==> config.mk <==
export PLATFORM = asap7
export DESIGN_NAME = ni_inject
export DESIGN_NICKNAME = d
export VERILOG_FILES = /design/src/rtl/ni_inject.sv
export SDC_FILE = /design/constraint.sdc
export NUM_CORES = 1
export LEC_CHECK = 0
export BUFFER_PORTS_ARGS = -buffer_cell BUFx2_ASAP7_75t_R
export CAP_MARGIN = 20
export CORE_MARGIN = 1
export CORE_UTILIZATION = 55
export CORNER = WC
export CTS_BUF_LIST = BUFx8_ASAP7_75t_R
export CTS_CLUSTER_SIZE = 28
export DETAILED_ROUTE_END_ITERATION = 8
export MAX_ROUTING_LAYER = M5
export PLACE_DENSITY = 0.75
export SYNTH_ARGS = -nofsm -noshare
export SYNTH_HDL_FRONTEND = slang
export SYNTH_SLANG_ARGS = --single-unit
==> constraint.sdc <==
# times in ps, capacitances in fF
create_clock -name clk -period 700 [get_ports clk]
set_input_delay 140 -clock clk [delete_from_list [all_inputs] [get_ports clk]]
set_output_delay 140 -clock clk [all_outputs]
set_load 3 [all_outputs]
==> src/rtl/ni_inject.sv <==
// Network-interface injection unit: queues whole messages from a core and serialises them
// into credit-gated flits for the attached router's local input port.
`ifndef FLIT_DATA_WIDTH
`define FLIT_DATA_WIDTH 32
`endif

module ni_inject #(
    parameter int FLIT_W      = `FLIT_DATA_WIDTH,
    parameter int NUM_ROUTERS = 16,
    parameter int ROUTER_ID   = 0,
    parameter int NUM_VC      = 4,
    parameter int NUM_FLITS   = 4,
    parameter int FIFO_DEPTH  = 4,
    parameter int RID_W       = $clog2(NUM_ROUTERS),
    parameter int SEQ_W       = $clog2(NUM_FLITS),
    parameter int CHUNK_W     = FLIT_W - 2*RID_W - SEQ_W,
    parameter int MSG_W       = NUM_FLITS*CHUNK_W
) (
    input  logic                           clk,
    input  logic                           reset,
    input  logic                           msg_valid,
    output logic                           msg_ready,
    input  logic [RID_W-1:0]               msg_dest,
    input  logic [MSG_W-1:0]               msg_data,
    input  logic                           credit_in,
    output logic [FLIT_W-1:0]              flit_data,
    output logic                           flit_valid,
    output logic [$clog2(NUM_VC+1)-1:0]    credits_avail,
    output logic                           busy,
    output logic                           credit_err
);

    localparam int PTR_W   = $clog2(FIFO_DEPTH);
    localparam int CRED_W  = $clog2(NUM_VC+1);
    localparam int ENTRY_W = RID_W + MSG_W;

    typedef enum logic {IDLE, SEND} state_t;

    state_t               state, state_n;
    logic [SEQ_W-1:0]     seq, seq_n;
    logic                 load, pop, issue, push, full, empty;

    logic [ENTRY_W-1:0]   fifo_mem [FIFO_DEPTH];
    logic [PTR_W-1:0]     wr_ptr, rd_ptr;
    logic [PTR_W:0]       count;
    logic [RID_W-1:0]     head_dest;
    logic [MSG_W-1:0]     head_data;

    logic [RID_W-1:0]     msg_dest_r;
    logic [MSG_W-1:0]     msg_data_r;
    logic [CHUNK_W-1:0]   chunk;
    logic [FLIT_W-1:0]    flit_next;
    logic [CRED_W-1:0]    credits;

    assign full      = (count == (PTR_W+1)'(FIFO_DEPTH));
    assign empty     = (count == '0);
    assign msg_ready = !full;
    assign push      = msg_valid && !full;
    assign busy      = !empty || (state == SEND);
    assign credits_avail = credits;
    assign {head_dest, head_data} = fifo_mem[rd_ptr];

    // Message queue: pointers wrap naturally since FIFO_DEPTH is a power of two
    always_ff @(posedge clk) begin
        if (reset) begin
            wr_ptr <= '0;
            rd_ptr <= '0;
            count  <= '0;
        end else begin
            if (push) wr_ptr <= wr_ptr + PTR_W'(1);
            if (pop)  rd_ptr <= rd_ptr + PTR_W'(1);
            case ({push, pop})
                2'b10:   count <= count + (PTR_W+1)'(1);
                2'b01:   count <= count - (PTR_W+1)'(1);
                default: count <= count;
            endcase
        end
    end

    always_ff @(posedge clk) begin
        if (push) fifo_mem[wr_ptr] <= {msg_dest, msg_data};
    end

    always_ff @(posedge clk) begin
        if (reset) begin
            state <= IDLE;
            seq   <= '0;
        end else begin
            state <= state_n;
            seq   <= seq_n;
        end
    end

    // Last flit with a queued message reloads in the same edge so back-to-back messages have no bubble
    always_comb begin
        state_n = state;
        seq_n   = seq;
        load    = 1'b0;
        pop     = 1'b0;
        issue   = 1'b0;
        case (state)
            IDLE: begin
                if (!empty) begin
                    load    = 1'b1;
                    pop     = 1'b1;
                    seq_n   = '0;
                    state_n = SEND;
                end
            end
            SEND: begin
                if (credits != '0) begin
                    issue = 1'b1;
                    seq_n = seq + SEQ_W'(1);
                    if (seq == SEQ_W'(NUM_FLITS-1)) begin
                        seq_n = '0;
                        if (!empty) begin
                            load = 1'b1;
                            pop  = 1'b1;
                        end else begin
                            state_n = IDLE;
                        end
                    end
                end
            end
            default: state_n = IDLE;
        endcase
    end

    always_ff @(posedge clk) begin
        if (load) begin
            msg_dest_r <= head_dest;
            msg_data_r <= head_data;
        end
    end

    assign chunk     = msg_data_r[seq*CHUNK_W +: CHUNK_W];
    assign flit_next = {msg_dest_r, RID_W'(ROUTER_ID), seq, chunk};

    always_ff @(posedge clk) begin
        if (reset) begin
            flit_valid <= 1'b0;
            flit_data  <= '0;
        end else begin
            flit_valid <= issue;
            if (issue) flit_data <= flit_next;
        end
    end

    // A returned credit and an issued flit in the same cycle cancel out
    always_ff @(posedge clk) begin
        if (reset) begin
            credits    <= CRED_W'(NUM_VC);
            credit_err <= 1'b0;
        end else begin
            if (credit_in && !issue) begin
                if (credits == CRED_W'(NUM_VC)) credit_err <= 1'b1;
                else                             credits    <= credits + CRED_W'(1);
            end else if (!credit_in && issue) begin
                credits <= credits - CRED_W'(1);
            end
        end
    end

endmodule

==> asap7_excerpts/config.mk <==
# Excerpt of asap7/config.mk
# A value set with ?= is a default, which the design's own settings replace.
export DONT_USE_CELLS          = *x1p*_ASAP7* *xp*_ASAP7*
export DONT_USE_CELLS          += SDF* ICG*
export PLACE_DENSITY ?= 0.60
export MIN_ROUTING_LAYER       ?= M2
export MIN_CLK_ROUTING_LAYER   ?= M4
export MAX_ROUTING_LAYER       ?= M7
==> asap7_excerpts/tech.lef <==
# Excerpt of asap7/lef/asap7_tech_1x_201209.lef
LAYER M2
  TYPE ROUTING ;
  DIRECTION HORIZONTAL ;
  WIDTH 0.018 ;
  PITCH 0.045 0.036 ;
END M2
LAYER M3
  TYPE ROUTING ;
  DIRECTION VERTICAL ;
  PITCH 0.036 ;
  WIDTH 0.018 ;
END M3
LAYER M4
  TYPE ROUTING ;
  DIRECTION HORIZONTAL ;
  PITCH 0.048 ;
  WIDTH 0.024 ;
END M4
LAYER M5
  TYPE ROUTING ;
  DIRECTION VERTICAL ;
  PITCH 0.048 ;
  WIDTH 0.024 ;
END M5
LAYER M6
  TYPE ROUTING ;
  DIRECTION HORIZONTAL ;
  PITCH 0.064 ;
  WIDTH 0.032 ;
END M6
LAYER M7
  TYPE ROUTING ;
  DIRECTION VERTICAL ;
  PITCH 0.064 ;
  WIDTH 0.032 ;
  TYPE ROUTING ;
  DIRECTION VERTICAL ;
END M7
# Excerpt of asap7/lef/asap7sc7p5t_28_R_1x_220121a.lef
SITE asap7sc7p5t
  CLASS CORE ;
  SIZE 0.054 BY 0.270 ;
END asap7sc7p5t
==> asap7_excerpts/setRC.tcl <==
# Excerpt of asap7/setRC.tcl
# Resistance in kohm and capacitance in fF, per um of wire. Final timing uses extracted values instead.
set_layer_rc -layer M2 -resistance 4.62311E-02 -capacitance 1.84542E-01
set_layer_rc -layer M3 -resistance 3.63251E-02 -capacitance 1.53955E-01
set_layer_rc -layer M4 -resistance 2.03083E-02 -capacitance 1.89434E-01
set_layer_rc -layer M5 -resistance 1.93005E-02 -capacitance 1.71593E-01
set_layer_rc -layer M6 -resistance 1.18619E-02 -capacitance 1.76146E-01
set_layer_rc -layer M7 -resistance 1.25311E-02 -capacitance 1.47030E-01
set_wire_rc -signal -resistance 3.23151E-02 -capacitance 1.73323E-01
set_wire_rc -clock -resistance 5.13971E-02 -capacitance 1.44549E-01
==> asap7_excerpts/cells.lib <==
/* Parts of the Liberty data used for synthesis and timing (excerpt, values as in the source).
   Cells: for some kinds of gate, the type with the most total area after synthesis (run 1). Some
   cells of the worst setup path after layout (run 1) are included. Some of that path's arcs have
   their delay table, with only the index points near the path's slews and loads. Of an arc's
   conditions, only those that set its delay on the path are kept. Units and nominal conditions, the
   same in each file, are given once. Everything else is left out. */
/* asap7/lib/NLDM/asap7sc7p5t_AO_RVT_SS_nldm_211120.lib.gz */
library (asap7sc7p5t_AO_RVT_SS_nldm_211120) {
  delay_model : table_lookup;
  capacitive_load_unit (1,ff);
  leakage_power_unit : "1pW";
  time_unit : "1ps";
  voltage_unit : "1V";
  nom_temperature : 100;
  nom_voltage : 0.63;
  operating_conditions (PVT_0P63V_100C) {
    process : 1;
    temperature : 100;
    voltage : 0.63;
  }
  lu_table_template (delay_template_7x7_x1) {
    variable_1 : input_net_transition;
    variable_2 : total_output_net_capacitance;
  }
  cell (AO21x1_ASAP7_75t_R) {
    area : 0.08748;
    leakage_power () {
      value : 1595.57;
    }
    pin (Y) {
      direction : output;
      function : "(A1 * A2) + (B)";
      max_capacitance : 46.08;
    }
    pin (A1) {
      direction : input;
      capacitance : 0.514506;
    }
    pin (A2) {
      direction : input;
      capacitance : 0.528252;
    }
    pin (B) {
      direction : input;
      capacitance : 0.529141;
    }
  }
  cell (AO21x2_ASAP7_75t_R) {
    area : 0.10206;
    pin (Y) {
      direction : output;
      function : "(A1 * A2) + (B)";
      max_capacitance : 92.16;
      timing () {
        related_pin : "B";
        timing_sense : positive_unate;
        timing_type : combinational;
        when : "(!A1 * A2)";
        cell_fall (delay_template_7x7_x1) {
          index_1 ("40, 80, 160");
          index_2 ("1.44, 2.88, 5.76");
          values ( \
            "47.041, 52.3515, 61.021", \
            "55.139, 60.6641, 69.5806", \
            "67.0131, 72.8792, 82.3172" \
          );
        }
      }
    }
    pin (A1) {
      direction : input;
      capacitance : 0.514953;
    }
    pin (A2) {
      direction : input;
      capacitance : 0.529686;
    }
    pin (B) {
      direction : input;
      capacitance : 0.530288;
    }
  }
}
/* asap7/lib/NLDM/asap7sc7p5t_INVBUF_RVT_SS_nldm_220122.lib.gz */
library (asap7sc7p5t_INVBUF_RVT_SS_nldm_211120) {
  lu_table_template (delay_template_7x7_x1) {
    variable_1 : input_net_transition;
    variable_2 : total_output_net_capacitance;
  }
  cell (BUFx6f_ASAP7_75t_R) {
    area : 0.1458;
    pin (Y) {
      direction : output;
      function : "A";
      max_capacitance : 184.32;
      timing () {
        related_pin : "A";
        timing_sense : positive_unate;
        timing_type : combinational;
        cell_rise (delay_template_7x7_x1) {
          index_1 ("40, 80");
          index_2 ("46.08, 92.16, 184.32");
          values ( \
            "80.8319, 130.511, 229.672", \
            "90.5078, 140.126, 239.295" \
          );
        }
      }
    }
    pin (A) {
      direction : input;
      capacitance : 1.11924;
    }
  }
}
/* asap7/lib/NLDM/asap7sc7p5t_OA_RVT_SS_nldm_211120.lib.gz */
library (asap7sc7p5t_OA_RVT_SS_nldm_211120) {
  lu_table_template (delay_template_7x7_x1) {
    variable_1 : input_net_transition;
    variable_2 : total_output_net_capacitance;
  }
  cell (OA211x2_ASAP7_75t_R) {
    area : 0.11664;
    leakage_power () {
      value : 2244.72;
    }
    pin (Y) {
      direction : output;
      function : "(A1 * B * C) + (A2 * B * C)";
      max_capacitance : 92.16;
    }
    pin (A1) {
      direction : input;
      capacitance : 0.452518;
    }
    pin (A2) {
      direction : input;
      capacitance : 0.481403;
    }
    pin (B) {
      direction : input;
      capacitance : 0.364942;
    }
    pin (C) {
      direction : input;
      capacitance : 0.375156;
    }
  }
  cell (OA21x2_ASAP7_75t_R) {
    area : 0.10206;
    pin (Y) {
      direction : output;
      function : "(A1 * B) + (A2 * B)";
      max_capacitance : 92.16;
      timing () {
        related_pin : "A2";
        timing_sense : positive_unate;
        timing_type : combinational;
        cell_rise (delay_template_7x7_x1) {
          index_1 ("20, 40, 80");
          index_2 ("5.76, 11.52");
          values ( \
            "50.2731, 69.1992", \
            "56.5357, 75.4078", \
            "66.6191, 85.5884" \
          );
        }
      }
    }
    pin (A1) {
      direction : input;
      capacitance : 0.513005;
    }
    pin (A2) {
      direction : input;
      capacitance : 0.542924;
    }
    pin (B) {
      direction : input;
      capacitance : 0.531608;
    }
  }
}
/* asap7/lib/NLDM/asap7sc7p5t_SEQ_RVT_SS_nldm_220123.lib */
library (asap7sc7p5t_SEQ_RVT_SS_nldm_220123) {
  lu_table_template (delay_template_7x7) {
    variable_1 : input_net_transition;
    variable_2 : total_output_net_capacitance;
  }
  cell (DFFHQNx1_ASAP7_75t_R) {
    area : 0.2916;
    leakage_power () {
      value : 3148.24;
    }
    pin (QN) {
      direction : output;
      function : "IQN";
      max_capacitance : 46.08;
      timing () {
        related_pin : "CLK";
        timing_sense : non_unate;
        timing_type : rising_edge;
        cell_fall (delay_template_7x7) {
          index_1 ("20, 40, 80");
          index_2 ("1.44, 2.88, 5.76, 11.52");
          values ( \
            "82.6789, 95.7604, 114.813, 145.952", \
            "89.5065, 102.591, 121.647, 152.842", \
            "100.137, 113.216, 132.27, 163.476" \
          );
        }
      }
    }
    pin (CLK) {
      direction : input;
      capacitance : 0.446638;
    }
    pin (D) {
      direction : input;
      capacitance : 0.524726;
    }
    ff (IQN,IQNN) {
      clocked_on : "CLK";
      next_state : "!D";
    }
  }
}
/* asap7/lib/NLDM/asap7sc7p5t_SIMPLE_RVT_SS_nldm_211120.lib.gz */
library (asap7sc7p5t_SIMPLE_RVT_SS_nldm_211120) {
  lu_table_template (delay_template_7x7_x1) {
    variable_1 : input_net_transition;
    variable_2 : total_output_net_capacitance;
  }
  cell (AND2x2_ASAP7_75t_R) {
    area : 0.08748;
    leakage_power () {
      value : 2258.46;
    }
    pin (Y) {
      direction : output;
      function : "(A * B)";
      max_capacitance : 92.16;
    }
    pin (A) {
      direction : input;
      capacitance : 0.447496;
    }
    pin (B) {
      direction : input;
      capacitance : 0.490388;
    }
  }
  cell (AND3x1_ASAP7_75t_R) {
    area : 0.08748;
    pin (Y) {
      direction : output;
      function : "(A * B * C)";
      max_capacitance : 46.08;
      timing () {
        related_pin : "C";
        timing_sense : positive_unate;
        timing_type : combinational;
        cell_rise (delay_template_7x7_x1) {
          index_1 ("20, 40, 80");
          index_2 ("2.88, 5.76");
          values ( \
            "53.571, 72.5493", \
            "57.3482, 76.3289", \
            "63.8947, 83.0765" \
          );
        }
      }
    }
    pin (A) {
      direction : input;
      capacitance : 0.548668;
    }
    pin (B) {
      direction : input;
      capacitance : 0.511133;
    }
    pin (C) {
      direction : input;
      capacitance : 0.510343;
    }
  }
  cell (NAND2x2_ASAP7_75t_R) {
    area : 0.1458;
    pin (Y) {
      direction : output;
      function : "(!A) + (!B)";
      max_capacitance : 92.16;
      timing () {
        related_pin : "A";
        timing_sense : negative_unate;
        timing_type : combinational;
        cell_rise (delay_template_7x7_x1) {
          index_1 ("40, 80, 160, 320");
          index_2 ("1.44, 2.88");
          values ( \
            "26.9107, 32.4294", \
            "36.1558, 43.7543", \
            "49.1824, 59.5327", \
            "67.3829, 81.1114" \
          );
        }
      }
    }
    pin (A) {
      direction : input;
      capacitance : 1.79122;
    }
    pin (B) {
      direction : input;
      capacitance : 1.91095;
    }
  }
  cell (NOR2x1_ASAP7_75t_R) {
    area : 0.08748;
    leakage_power () {
      value : 1352.53;
    }
    pin (Y) {
      direction : output;
      function : "(!A * !B)";
      max_capacitance : 46.08;
      timing () {
        related_pin : "B";
        timing_sense : negative_unate;
        timing_type : combinational;
        cell_fall (delay_template_7x7_x1) {
          index_1 ("160, 320");
          index_2 ("0.72, 1.44, 2.88");
          values ( \
            "38.4387, 48.4326, 64.1508", \
            "53.7454, 67.3051, 89.0294" \
          );
        }
      }
    }
    pin (A) {
      direction : input;
      capacitance : 0.940205;
    }
    pin (B) {
      direction : input;
      capacitance : 0.955654;
    }
  }
}
# Word-level counts from Yosys, hierarchy flattened
# Memory sizes are Yosys's and may differ from the RTL's. A register that Yosys moved wholly into a read port is not among the register bits.
# Cells that the tools add are included.
# totals
reg_bits	43
ramBits	368
inputBits	96
output_inout_bits	39
word_cells	62
mem_count	1
# classes
addsub	7
mul	1
n_eq_ne	8
shift	1
mux	19
bitwise_logic	1
reduce_logical	15
# mem_list
name	depth	width	read_ports	rd_clocked_by_memory_dff	wr	line	rtl
fifo_mem	4	92	1	1	1	43	logic [ENTRY_W-1:0] fifo_mem [FIFO_DEPTH];
# ops
operator	count
indexed part select 88 x 8 -> 22 bit	1
two-way mux 1 bit	9
two-way mux 3 bit	3
adder 2 x 1 -> 2 bit (second input constant)	3
adder 3 x 1 -> 3 bit (second input constant)	2
equality test 3 bit (second input constant)	2
multiplier 2 x 4 -> 6 bit (second input constant)	1
two-way mux 2 bit	3
one-hot mux 3 bit (2 select lines)	1
AND reduction 2 bit	3
subtractor 3 x 1 -> 3 bit (second input constant)	2
equality test 2 bit (second input constant)	2
zero test 1 bit	4
!= test 2 bit (second input constant)	2
one-hot mux 1 bit (2 select lines)	2
one-hot mux 2 bit (2 select lines)	1
nonzero test 2 bit	2
logical AND 1 bit	3
zero test 3 bit	1
nonzero test 3 bit	1
equality test 2 x 1 -> 1 bit (second input constant)	1
!= test 2 x 1 -> 1 bit (second input constant)	1
logical OR 1 bit	1
NOT 1 bit	1

# Logic depth before layout (Yosys ltp)
# Gate-level depths: netlist (run 1).
# depth
word_depth	7
ltp_mapped	8
mapped_depth_nobuf	5

# Worst setup path before layout (run 1)
# No wires, ideal clock.
# synth_timing
path_kind	reg2reg
from	reg count[0]
to	mem fifo_mem[3][41] in the netlist's numbering
setup_ps	28.1
arrival_ps	373.1
required_time_ps	671.9
slack_ps	298.8
path_stages_with_launch	8
path_buffers	3
period_less_slack_ps	401.2
path_cell_list	DFFHQNx1 > NAND2x2 > OA21x2 > AND3x1 > BUFx6f > BUFx4f > BUFx3 > AO21x2
# synth_via
elab_chain_cells	5
# synth_lines
item	line	rtl
start: declaration	45	logic [PTR_W:0] count;
start signal: assignment	73	2'b10: count <= count + (PTR_W+1)'(1);
start signal: assignment	74	2'b01: count <= count - (PTR_W+1)'(1);
start signal: assignment	75	default: count <= count;
equality test 3 bit	55	assign full = (count == (PTR_W+1)'(FIFO_DEPTH));
zero test 1 bit	58	assign push = msg_valid && !full;
logical AND 1 bit	58	
two-way mux 1 bit	81	if (push) fifo_mem[wr_ptr] <= {msg_dest, msg_data};
two-way mux 1 bit (not written as such)	81	
end: declaration	43	
# No other way between the ends.

# Worst setup path in the final report (run 1)
# layout_timing
from	reg count[0]
to	mem fifo_mem[3][87] in the netlist's numbering
# The elaborated chain is that of the path after synthesis.

# Use of the excerpt's cells after synthesis (run 1)
# synth_cell_usage
cell_type	count	total_area_um2
DFFHQNx1	503	146.675
AO21x1	430	37.616
NOR2x1	386	33.767
OA211x2	171	19.945
AND2x2	145	12.685
AO21x2	51	5.205
BUFx6f	24	3.499
OA21x2	32	3.266
AND3x1	7	0.612
NAND2x2	2	0.292
other types (25)	664	57.649
total	2415	321.212

# Slew, load and delay along the final worst setup path (run 1)
# With extracted wires. A load is pins plus wire; the timer also models wire resistance, so a delay can differ from the table's value at that load.
# layout_path_start
path_kind	reg2reg
launch_clk_at_ps	128.0
# layout_path_arcs
cell_type	pins	edges	input_wire_delay_ps	input_slew_ps	fanout	load_fF	arc_delay_ps
DFFHQNx1	CLK to QN	rise to fall	0.0	21.8	6	5.26	111.7
NAND2x2	A to Y	fall to rise	0.7	80.2	3	2.13	39.8
OA21x2	A2 to Y	rise to rise	0.1	42.2	6	5.82	57.0
AND3x1	C to Y	rise to rise	0.5	51.5	4	4.86	72.1
BUFx6f	A to Y	rise to rise	0.7	79.8	77	69.22	85.0
NOR2x1	B to Y	rise to fall	60.0	260.1	1	0.69	47.5
AO21x2	B to Y	fall to fall	0.1	51.5	1	0.58	46.2
# layout_path_end
arrival_ps	649.4
required_time_ps	817.1
slack_ps	167.6

==> out/qor_table.md, run 1 <==
| Quantity | Value |
|---|---|
| Total power density per cell area | 8710 nW/um^2 |
| Area share of the leading cell type in the synthesized netlist | 45.7% |
| Global router's overall resource usage | 14.4% |
| Required time at the endpoint of the critical path | 817 ps |
| Total cell area at the placement stage | 321 um^2 |
| Number of cells in the design after placement | 2,552 |
| Slew Viols, Final | 0 |
| Critical path's slowest cell | DFFHQNx1 |
| Row Count | 89 |
| Kind of path behind the tightest hold check | in -> reg |
| Floorplan Core Area | 580 um^2 |
| Tmin final | 532 ps |
| Initial core utilization | 55.4% |
| Largest area contributor in the synthesized netlist | DFFHQNx1 |
| TritonCTS clock tree | built |
| Post-placement worst setup slack | 180 ps |
| Number of top-level pins | 135 |
| Total Nets Final | 2,531 |
| Clock Pin Slew Worst Setup and Hold Paths | 22 ps |
| Placed wire-length estimate | 4170 um |
| Max Clock Skew | 9.34 ps |
| Post-Synthesis Cells | 2,415 |
| Die Footprint | 685 um^2 |
| Routed wire length | 6330 um |
| Detail Route Antenna Nets | 0 |
| Number of buffers on the longest clock path | 3 |
| Hold buffers post-CTS | 0 |
| Setup repair after global routing missed its margin | false |
| Post-layout worst setup margin | 168 ps |
| Share of post-route cells with drive strength above 1 | 29.5% |
| Number of remaining DRC errors | 0 |
| Maximum ir drop on the vdd rail | 0.00343 V |
| Htree depth | 2 |
| Final Hold Fails | 0 |
| Number of maximum-capacitance violations | 0 |
| First-pass detailed-route iteration total | 4 |
| Buf+Inv Stages, Crit Path | 1 |
| Final total power | 2.93 mW |
| Final Util | 58.0% |
| Synthesized area divided by synthesized cell count | 0.133 um^2 |
| Netlist area before placement | 321 um^2 |
| Hold path startpoint | reset |
| TritonCTS sink count | 503 |
| Sum of routed wire segments on M2 | 2520 um |
| Via count | 20,300 |
| Final Instance Area | 336 um^2 |
| Via count of the first global-routing pass | 18,500 |
| Sequence of cells on the critical path | NAND2x2, OA21x2, AND3x1, BUFx6f, NOR2x1, AO21x2 |
| GR Overflow Total | 0 |
| Die width | 26.2 um |
| Largest net degree at the start of global routing | 94 |
| Setup Crit Path Kind | reg -> reg |
| Launch point of the worst path | count[0] |
| Category of cells accounting for the largest share of critical-path delay | simple AND/OR/NAND/NOR gates |
| Flip-flop and latch count after synthesis | 503 |
| Slew headroom | 18.7% |
| Final instance count without filler cells | 2,657 |
| Crit path arrival time | 649 ps |
| Setup Buffers After CTS | 0 |
| Yosys warnings | 1 |
| CTS buffer count | 59 |
| Die height | 26.2 um |
| First-pass GRT wire length | 9760 um |
| Worst slack on hold paths | 48.4 ps |
| Detailed-route vias per instance | 7.64 |
| Buffers added on ports | 130 |
| Number of distinct library cells after synthesis | 35 |
| Final Setup Violations | 0 |
| Setup Total Neg Slack | 0 ps |
| Clock latency reported for the late side of the worst-skew pair | 130 ps |
| Least-Margin Pin Slew | 260 ps |
| Clock root buffer | BUFx8 |
| Setup crit end kind | register |
| Final weighted congestion in routability-driven placement | 0.620 |
| Type of element launching the critical path | register |
| Leak pwr | 3770 nW |
| Area delta synth->final | 4.69% |
| Largest fanout on the critical path | 77 |
| Post_cts resized | 0 |
| Reg-to-Reg Start | count[0] |
| Run status | finished, final reports clean |
| Final cycle utilization of the critical path | 76.1% |
| Routed M3 length | 3020 um |
| Largest incremental delay on the critical path | 112 ps |
| Portion of the post-synthesis area used by sequential elements | 45.7% |
| Highest clock rate | 1.88 GHz |
| Number of design-rule violations left by the first detailed-router iteration | 492 |
| Biggest area contributors in the synthesized netlist | DFFHQNx1 (46%), AO21x1 (12%), NOR2x1 (11%) |
| Post-detailed-route wirelength per cell | 2.38 um |
| M4 wirelength from detailed routing | 612 um |
| Antenna cells | 0 |
## kinds of logic after synthesis
family / Yosys count / share of synthesized area, %
compound gates: 796 / 25.3
xor+xnor: 5 / 0.250
buf+inv: 360 / 8.17
flops: 503 / 45.7
other cells: 1 / 0.0136
simple gates: 750 / 20.6
## sequential cells by signal, indices dropped and copies added (netlist names)
name / cells
rd_ptr: 2
count: 3
msg_data_r: 88
credit_err: 1
state: 1
credits_avail: 3
fifo_mem: 368
msg_dest_r: 4
seq: 2
flit_data: 28
wr_ptr: 2
flit_valid: 1
## final timing paths
kind,end,slack (ps),depth (start not counted)
max,fifo_mem[3][87],168,6
min reg2reg,msg_data_r[56],77,1
max reg2reg,fifo_mem[3][87],168,6
min,credits_avail[0],48,2
## Yosys cell counts (all sizes together)
master,n
NOR2,386
OR3,52
NAND2,98
BUF,220
AO221,18
OR4,1
AND4,2
OA211,171
XNOR2,5
AOI221,2
OA21,32
INV,140
NAND3,1
TIELO,1
DFFHQN,503
AND3,10
OR5,1
OR2,52
OAI21,1
AOI211,23
AOI21,67
AO32,1
AND2,146
AND5,1
AO21,481
## power breakdown
| part | total [mW] | internal, mW | switching, mW |
|---|---|---|---|
| Combinational | 1.07 | 0.587 | 0.477 |
| Clock | 0.535 | 0.306 | 0.229 |
| Sequential | 1.33 | 1.15 | 0.180 |
## placed cells by master, fill, tap and decap left out, drive strengths merged, types with 2 or more instances in the layout
cell	n
DFFHQN	503
AO21	481
NOR2	386
BUF	256
OA211	171
INV	165
AND2	146
NAND2	98
AOI21	67
OR3	52
OR2	52
OA21	32
AOI211	23
AO221	18
AND3	10
XNOR2	5
TIELO	4
AND4	2
AOI221	2
## cell type report
cell class	count	area, um^2
inverters	140	6.24
multi-input cells	1551	148
fillers	2930	244
tie cells	4	0.175
clock inverters	25	1.21
flip-flops and latches	503	147
clock buffers	80	14.0
well taps	178	5.19
repair buffers	176	14.4
## routing by layer
metal	part of all wire, %	vias up	global-route usage [%]
M1	-	8069	-
M6	0	0	-
M3	48	993	22.2
M5	2.8	0	2.41
M7	0	-	-
M4	9.7	174	2.50
M2	40	11100	26.9
No activity file was read; power rests on OpenSTA's default activity.
==> run 2: changes to the inputs <==
Settings changed: ABC_AREA set to 1, PLACE_DENSITY 0.75 to 0.78.
Clock period 700 ps to 457 ps, I/O delays scaled along.
==> run 2 against run 1 <==
Effect of this change: global-route usage about the same; clock power increased by 42%; critical path depth increased by 1; setup slack got worse by 150 ps; total power increased by 60%; cell count increased by 7.3%; area after synthesis decreased by 1.6%; hold slack got worse by 39 ps; sequential share of layout area decreased by 1.1 points; combinational power increased by 75%; clock-buffer cell count decreased by 10; first-iteration DRC count increased by 10%; critical endpoint is now fifo_mem[2][28]; largest power group unchanged; highest routed layer unchanged.
==> out/qor_table.md, run 2 <==
| Quantity | Value | vs previous |
|---|---|---|
| Number of maximum-capacitance violations | 0 | unchanged |
| TritonCTS clock tree | built | unchanged |
| Setup Total Neg Slack | 0 ps | unchanged |
| Final cycle utilization of the critical path | 97.1% | was 76.1% |
| Synthesized area divided by synthesized cell count | 0.130 um^2 | was 0.133 um^2 |
| Portion of the post-synthesis area used by sequential elements | 46.4% | was 45.7% |
| Final Util | 60.7% | was 58.0% |
| Crit path arrival time | 563 ps | was 649 ps |
| Die height | 26.0 um | was 26.2 um |
| Number of remaining DRC errors | 0 | unchanged |
| Combinational cell fraction of total power | 39.9% | was 36.4% |
| Flop pwr share | 43.8% | was 45.3% |
| Htree depth | 2 | unchanged |
| Cell with the most instances after synthesis | AO21x1 | was DFFHQNx1 |
| TritonCTS sink count | 503 | unchanged |
| Post-layout worst setup margin | 13.3 ps | was 168 ps |
| Sequence of cells on the critical path | AND2x4, AOI21x1, NAND2x2, NOR2x2, BUFx6f, NOR2x1, AO21x1 | was NAND2x2, OA21x2, AND3x1, BUFx6f, NOR2x1, AO21x2 |
| Type of element launching the critical path | register | unchanged |
| Setup Crit Path Kind | reg -> reg | unchanged |
| Area share of the leading cell type in the synthesized netlist | 46.4% | was 45.7% |
| Largest fanout on the critical path | 54 | was 77 |
| Area delta synth->final | 9.13% | was 4.69% |
| Total Nets Final | 2,732 | was 2,531 |
| Flip-flop count of the largest register after layout | 368 | unchanged |
| Initial core utilization | 55.6% | was 55.4% |
| Commonest cells post-synth | AO21x1 (841), NOR2x1 (550), DFFHQNx1 (503) | was DFFHQNx1 (503), AO21x1 (430), NOR2x1 (386) |
| Run status | finished, final reports clean | unchanged |
| Sum of routed wire segments on M2 | 2550 um | was 2520 um |
| Category of cells accounting for the largest share of critical-path delay | simple AND/OR/NAND/NOR gates | unchanged |
| Via count of the first global-routing pass | 19,300 | was 18,500 |
| Clock latency reported for the late side of the worst-skew pair | 132 ps | was 130 ps |
| Regs by FF count | fifo_mem: 368 flops, msg_data_r: 88 flops, flit_data: 28 flops | unchanged |
| Post-Synthesis Cells | 2,436 | was 2,415 |
| Total cell area at the placement stage | 324 um^2 | was 321 um^2 |
| Die Footprint | 674 um^2 | was 685 um^2 |
| Clock root buffer | BUFx8 | unchanged |
| Largest incremental delay on the critical path | 84 ps | was 112 ps |
| Most common library cell in the layout ignoring fill and taps | AO21x1 | was DFFHQNx1 |
| Buffers added on ports | 130 | unchanged |
| Sw Pwr | 1.55 mW | was 0.886 mW |
| First-pass GRT wire length | 9830 um | was 9760 um |
| Number of buffers on the longest clock path | 3 | unchanged |
| Final instance count without filler cells | 2,852 | was 2,657 |
| Highest clock rate | 2.25 GHz | was 1.88 GHz |
| Highest routed metal layer | M5 | unchanged |
| Routed M3 length | 2900 um | was 3020 um |
| Share of post-route cells with drive strength above 1 | 17.9% | was 29.5% |
| Share of synthesized registers carrying an async set or reset | 0% | unchanged |
| Detail Route Antenna Nets | 0 | unchanged |
| Final Hold Fails | 0 | unchanged |
| Slew Viols, Final | 0 | unchanged |
| Slew headroom | 43.6% | was 18.7% |
| Clock Pin Slew Worst Setup and Hold Paths | 23 ps | was 22 ps |
| Placed wire-length estimate | 4220 um | was 4170 um |
| Slack of the worst reg-to-reg path | 13 ps | was 168 ps |
| Number of cells in the design after placement | 2,656 | was 2,552 |
| Flip-flop and latch count after synthesis | 503 | unchanged |
| Number of top-level pins | 135 | unchanged |
| Top FF cell, synth | DFFHQNx1 | unchanged |
| Critical path's slowest cell | DFFHQNx1 | unchanged |
| Post-placement worst setup slack | 30.0 ps | was 180 ps |
| Worst slack on hold paths | 9.67 ps | was 48.4 ps |
| Number of design-rule violations left by the first detailed-router iteration | 543 | was 492 |
| Yosys warnings | 1 | unchanged |
| Total power density per cell area | 13,600 nW/um^2 | was 8710 nW/um^2 |
| Tmin final | 444 ps | was 532 ps |
| GR Overflow Total | 0 | unchanged |
| Buf+Inv Stages, Crit Path | 1 | unchanged |
| Power Internal | 3.13 mW | was 2.04 mW |
| Kind of path behind the tightest hold check | in -> reg | unchanged |
| Biggest area contributors in the synthesized netlist | DFFHQNx1 (46%), AO21x1 (23%), NOR2x1 (15%) | was DFFHQNx1 (46%), AO21x1 (12%), NOR2x1 (11%) |
| Global router's overall resource usage | 14.4% | about the same |
| Largest Register | fifo_mem | unchanged |
| Routed wire length | 6240 um | was 6330 um |
| Detailed-route vias per instance | 7.30 | was 7.64 |
| Clock power frac | 16.3% | was 18.3% |
| Final Setup Violations | 0 | unchanged |
| M4 wirelength from detailed routing | 649 um | was 612 um |
| Required time at the endpoint of the critical path | 576 ps | was 817 ps |
| Setup repair after global routing missed its margin | false | unchanged |
| Leak pwr | 3960 nW | was 3770 nW |
| Final total power | 4.68 mW | was 2.93 mW |
| Commonest cells after routing, fill and taps aside | AO21x1 (841), NOR2x1 (550), DFFHQNx1 (501), BUFx2 (255), INVx1 (169) | was DFFHQNx1 (499), AO21x1 (430), NOR2x1 (386), OA211x2 (171), INVx1 (156) |
| Final Instance Area | 345 um^2 | was 336 um^2 |
| First-pass detailed-route iteration total | 5 | was 4 |
| Number of distinct library cells after synthesis | 26 | was 35 |
| Share of total power consumed by net switching | 33.1% | was 30.3% |
| Netlist area before placement | 316 um^2 | was 321 um^2 |
| Floorplan Core Area | 568 um^2 | was 580 um^2 |
| Setup crit end kind | register | unchanged |
| Post-detailed-route wirelength per cell | 2.19 um | was 2.38 um |
| Row Count | 88 | was 89 |
| Antenna cells | 0 | unchanged |
| Die width | 26.0 um | was 26.2 um |
| CTS buffer count | 58 | was 59 |
| Max Clock Skew | 10.0 ps | was 9.34 ps |
| Largest net degree at the start of global routing | 76 | was 94 |
| Final weighted congestion in routability-driven placement | 0.605 | was 0.620 |
| Largest area contributor in the synthesized netlist | DFFHQNx1 | unchanged |
| Least-Margin Pin Slew | 181 ps | was 260 ps |
| Maximum ir drop on the vdd rail | 0.00502 V | was 0.00343 V |
| Via count | 20,800 | was 20,300 |
[run 2: worst paths after layout]
path,start,to,cells past startpoint
setup / recovery,count[1],fifo_mem[2][28],7
setup reg to reg,count[1],fifo_mem[2][28],7
hold reg to reg,msg_dest_r[0],flit_data[28],1
hold / removal,msg_data[0],fifo_mem[2][0],2
[run 2: kinds of logic (layout without fill, tap and decap cells)]
logic type,Yosys count,in the layout,share of synthesized area [%]
xor+xnor,2,2,0.102
buf+inv,333,570,7.55
other cells,1,4,0.0138
compound gates,955,955,28.0
simple gates,642,642,17.9
flops,503,503,46.4
[run 2: layout make-up]
| cell class | count | area [um^2] |
|---|---|---|
| fill | 2904 | 224 |
| sequential | 503 | 147 |
| multi-input combinational | 1599 | 145 |
| timing repair buffer | 324 | 27.2 |
| clock buffer | 70 | 12.2 |
| inverter | 146 | 6.47 |
| tap | 176 | 5.13 |
| clock inverter | 30 | 1.44 |
| tie | 4 | 0.175 |
[run 2: timing repair]
action / CTS / global route
setup buffers: 0 / 5
endpoints found under the setup margin: 0 / 2
hold buffers: 83 / 8
endpoints found under the hold margin: 316 / 31
gates resized for setup: 0 / 1
[run 2: power by group through the flow]
stage / clock (mW) / sequential [mW] / combinational [mW]
finish: 0.762 / 2.05 / 1.87
global route: 0.801 / 2.08 / 1.96
CTS: 0.767 / 2.05 / 1.86
detailed placement: 0 / 2.08 / 1.84
global placement: 0 / 2.08 / 1.82
floorplan: 0 / 2.05 / 1.60
[run 2: metal layers]
| metal | vias to the layer above | GRT usage [%] |
|---|---|---|
| M1 | 8426 | - |
| M2 | 11100 | 27.9 |
| M4 | 144 | 2.43 |
| M3 | 1127 | 21.7 |
| M7 | - | - |
| M5 | 0 | 1.81 |
| M6 | 0 | - |
==> run 3: changes to the inputs <==
Settings changed: CTS_BUF_LIST BUFx8_ASAP7_75t_R to not set.
==> run 3 against run 2 <==
Effect of this change: cell area down 0.22%; die area stayed put; hold slack improved by 2.4 ps; clock-buffer cell count down 26; routed wire length shrank 0.98%; via count shrank 0.52%; first-iteration DRC count is 16% lower; largest power group unchanged.
==> out/qor_table.md, run 3 (same netlist as run 2, synthesis figures left out) <==
| Quantity | Value | vs previous |
|---|---|---|
| Post-detailed-route wirelength per cell | 2.20 um | was 2.19 um |
| TritonCTS clock tree | built | unchanged |
| Via count | 20,700 | was 20,800 |
| Die Footprint | 674 um^2 | unchanged |
| Antenna cells | 0 | unchanged |
| GR Overflow Total | 0 | unchanged |
| Number of design-rule violations left by the first detailed-router iteration | 457 | was 543 |
| M2 routing resource usage after global routing | 28.1% | was 27.9% |
| Highest clock rate | 2.21 GHz | was 2.25 GHz |
| First-pass GRT wire length | 9740 um | was 9830 um |
| Largest net degree at the start of global routing | 76 | unchanged |
| Floorplan Core Area | 568 um^2 | unchanged |
| Number of fillers in the final layout | 2,850 | was 2,904 |
| Type of element launching the critical path | register | unchanged |
| Global routing usage on M4 | 1.62% | was 2.43% |
| Final Hold Fails | 0 | unchanged |
| Run status | finished, final reports clean | unchanged |
| Flip-flop count of the largest register after layout | 368 | unchanged |
| Final Setup Violations | 0 | unchanged |
| Detail Route Antenna Nets | 0 | unchanged |
| Buffers added on ports | 130 | unchanged |
| Slew headroom | 44.5% | was 43.6% |
| Total power density per cell area | 13,600 nW/um^2 | about the same |
| Max Clock Skew | 18.1 ps | was 10.0 ps |
| Multi-input logic area | 145 um^2 | about the same |
| Global routing's busiest layer | M2 | unchanged |
| Routed wire length | 6170 um | was 6240 um |
| First-pass detailed-route iteration total | 4 | was 5 |
| Final Util | 60.5% | was 60.7% |
| Slew Viols, Final | 0 | unchanged |
| CTS buffer count | 27 | was 58 |
| Sum of routed wire segments on M2 | 2540 um | was 2550 um |
| Crit path arrival time | 362 ps | was 563 ps |
| Clock Pin Slew Worst Setup and Hold Paths | 25 ps | was 23 ps |
| Largest Register | fifo_mem | unchanged |
| Htree depth | 1 | was 2 |
| Setup repair after global routing missed its margin | true | was false |
| Number of maximum-capacitance violations | 0 | unchanged |
| Least-Margin Pin Slew | 178 ps | was 181 ps |
| Largest fanout on the critical path | 3 | was 54 |
| Row Count | 88 | unchanged |
| Total Nets Final | 2,709 | was 2,732 |
| Placed wire-length estimate | 4220 um | unchanged |
| Clock latency reported for the late side of the worst-skew pair | 144 ps | was 132 ps |
| Global router's overall resource usage | 14.2% | was 14.4% |
| Required time at the endpoint of the critical path | 366 ps | was 576 ps |
| Final weighted congestion in routability-driven placement | 0.605 | unchanged |
| Worst slack on hold paths | 12.1 ps | was 9.67 ps |
| Final cycle utilization of the critical path | 99.2% | was 97.1% |
| Initial core utilization | 55.6% | unchanged |
| Regs by FF count | fifo_mem: 368 flops, msg_data_r: 88 flops, flit_data: 28 flops | unchanged |
| Tmin final | 453 ps | was 444 ps |
| Die height | 26.0 um | unchanged |
| Global routing usage on M3 | 21.6% | was 21.7% |
| Routed M3 length | 2910 um | was 2900 um |
| Leak pwr | 4000 nW | was 3960 nW |
| Number of remaining DRC errors | 0 | unchanged |
| Reg area | 147 um^2 | unchanged |
| Detailed-route vias per instance | 7.38 | was 7.30 |
| Most common library cell in the layout ignoring fill and taps | AO21x1 | unchanged |
| Slack of the worst reg-to-reg path | 9 ps | was 13 ps |
| Kind of path behind the tightest hold check | in -> reg | unchanged |
| Commonest cells after routing, fill and taps aside | AO21x1 (841), NOR2x1 (550), DFFHQNx1 (501), BUFx2 (265), INVx1 (144) | was AO21x1 (841), NOR2x1 (550), DFFHQNx1 (501), BUFx2 (255), INVx1 (169) |
| Area delta synth->final | 8.90% | was 9.13% |
| Die width | 26.0 um | unchanged |
| Clock root buffer | BUFx8 | unchanged |
| TritonCTS sink count | 503 | unchanged |
| Via count of the first global-routing pass | 19,000 | was 19,300 |
| Setup Crit Path Kind | reg -> out | was reg -> reg |
| Number of buffers on the longest clock path | 3 | unchanged |
| Setup crit end kind | primary output | was register |
| Maximum ir drop on the vdd rail | 0.00550 V | was 0.00502 V |
| Share of post-route cells with drive strength above 1 | 17.6% | was 17.9% |
| M4 wirelength from detailed routing | 602 um | was 649 um |
| Number of top-level pins | 135 | unchanged |
run 3: stage by stage:
stage	setup slack, ps	cells	power, mW	setup TNS, ps	cell area, um^2
final	3.77	2809	4.69	0	344
after global routing	-9.60	2809	4.84	-15.2	344
after CTS	1.05	2800	4.68	0	343
after detailed placement	30.0	2656	3.92	0	324
after global placement	33.2	2656	3.90	0	324
after floorplan	42.8	2439	3.65	0	316
run 3: path summary, 6_finish.rpt:
| kind | end | start | depth (start not counted) |
|---|---|---|---|
| hold reg to reg | flit_data[28] | msg_dest_r[0] | 1 |
| setup / recovery | busy | count[0] | 4 |
| hold / removal | fifo_mem[0][63] | msg_data[63] | 3 |
| setup reg to reg | fifo_mem[1][33] | count[1] | 8 |
run 3: per-layer routing:
layer / vias up / part of all wire [%]
M6: 0 / 0
M4: 102 / 9.8
M3: 1075 / 47
M5: 0 / 1.9
M7: - / 0
M1: 8360 / -
M2: 11200 / 41
run 3: where the power goes:
group | internal (mW) | total, mW | switching (mW)
clock network | 0.416 | 0.762 | 0.346
logic | 0.952 | 1.87 | 0.920
registers | 1.77 | 2.05 | 0.283
run 3: final cells by class:
class	count	area share (%)
Tie cell	4	0.0509
Timing Repair Buffer	332	8.20
Clock inverter	5	0.140
Sequential cell	503	42.7
Tap cell	176	1.49
Inverter	146	1.88
Clock buffer	44	3.33
Multi-Input combinational cell	1599	42.3
run 3: worst max-delay path, cell delays in order (launching register included):
cell	delay [ps]
DFFHQNx1	85
AND2x4	37
AND3x1	41
INVx1	22
BUFx3	35
run 3: repair_timing:
item	4_1_cts	5_1_grt
hold buffers	92	0
gates resized for setup	1	12
endpoints found under the hold margin	368	0
endpoints found under the setup margin	2	198
pin swaps	1	4
cloned	0	0
setup buffers	3	9
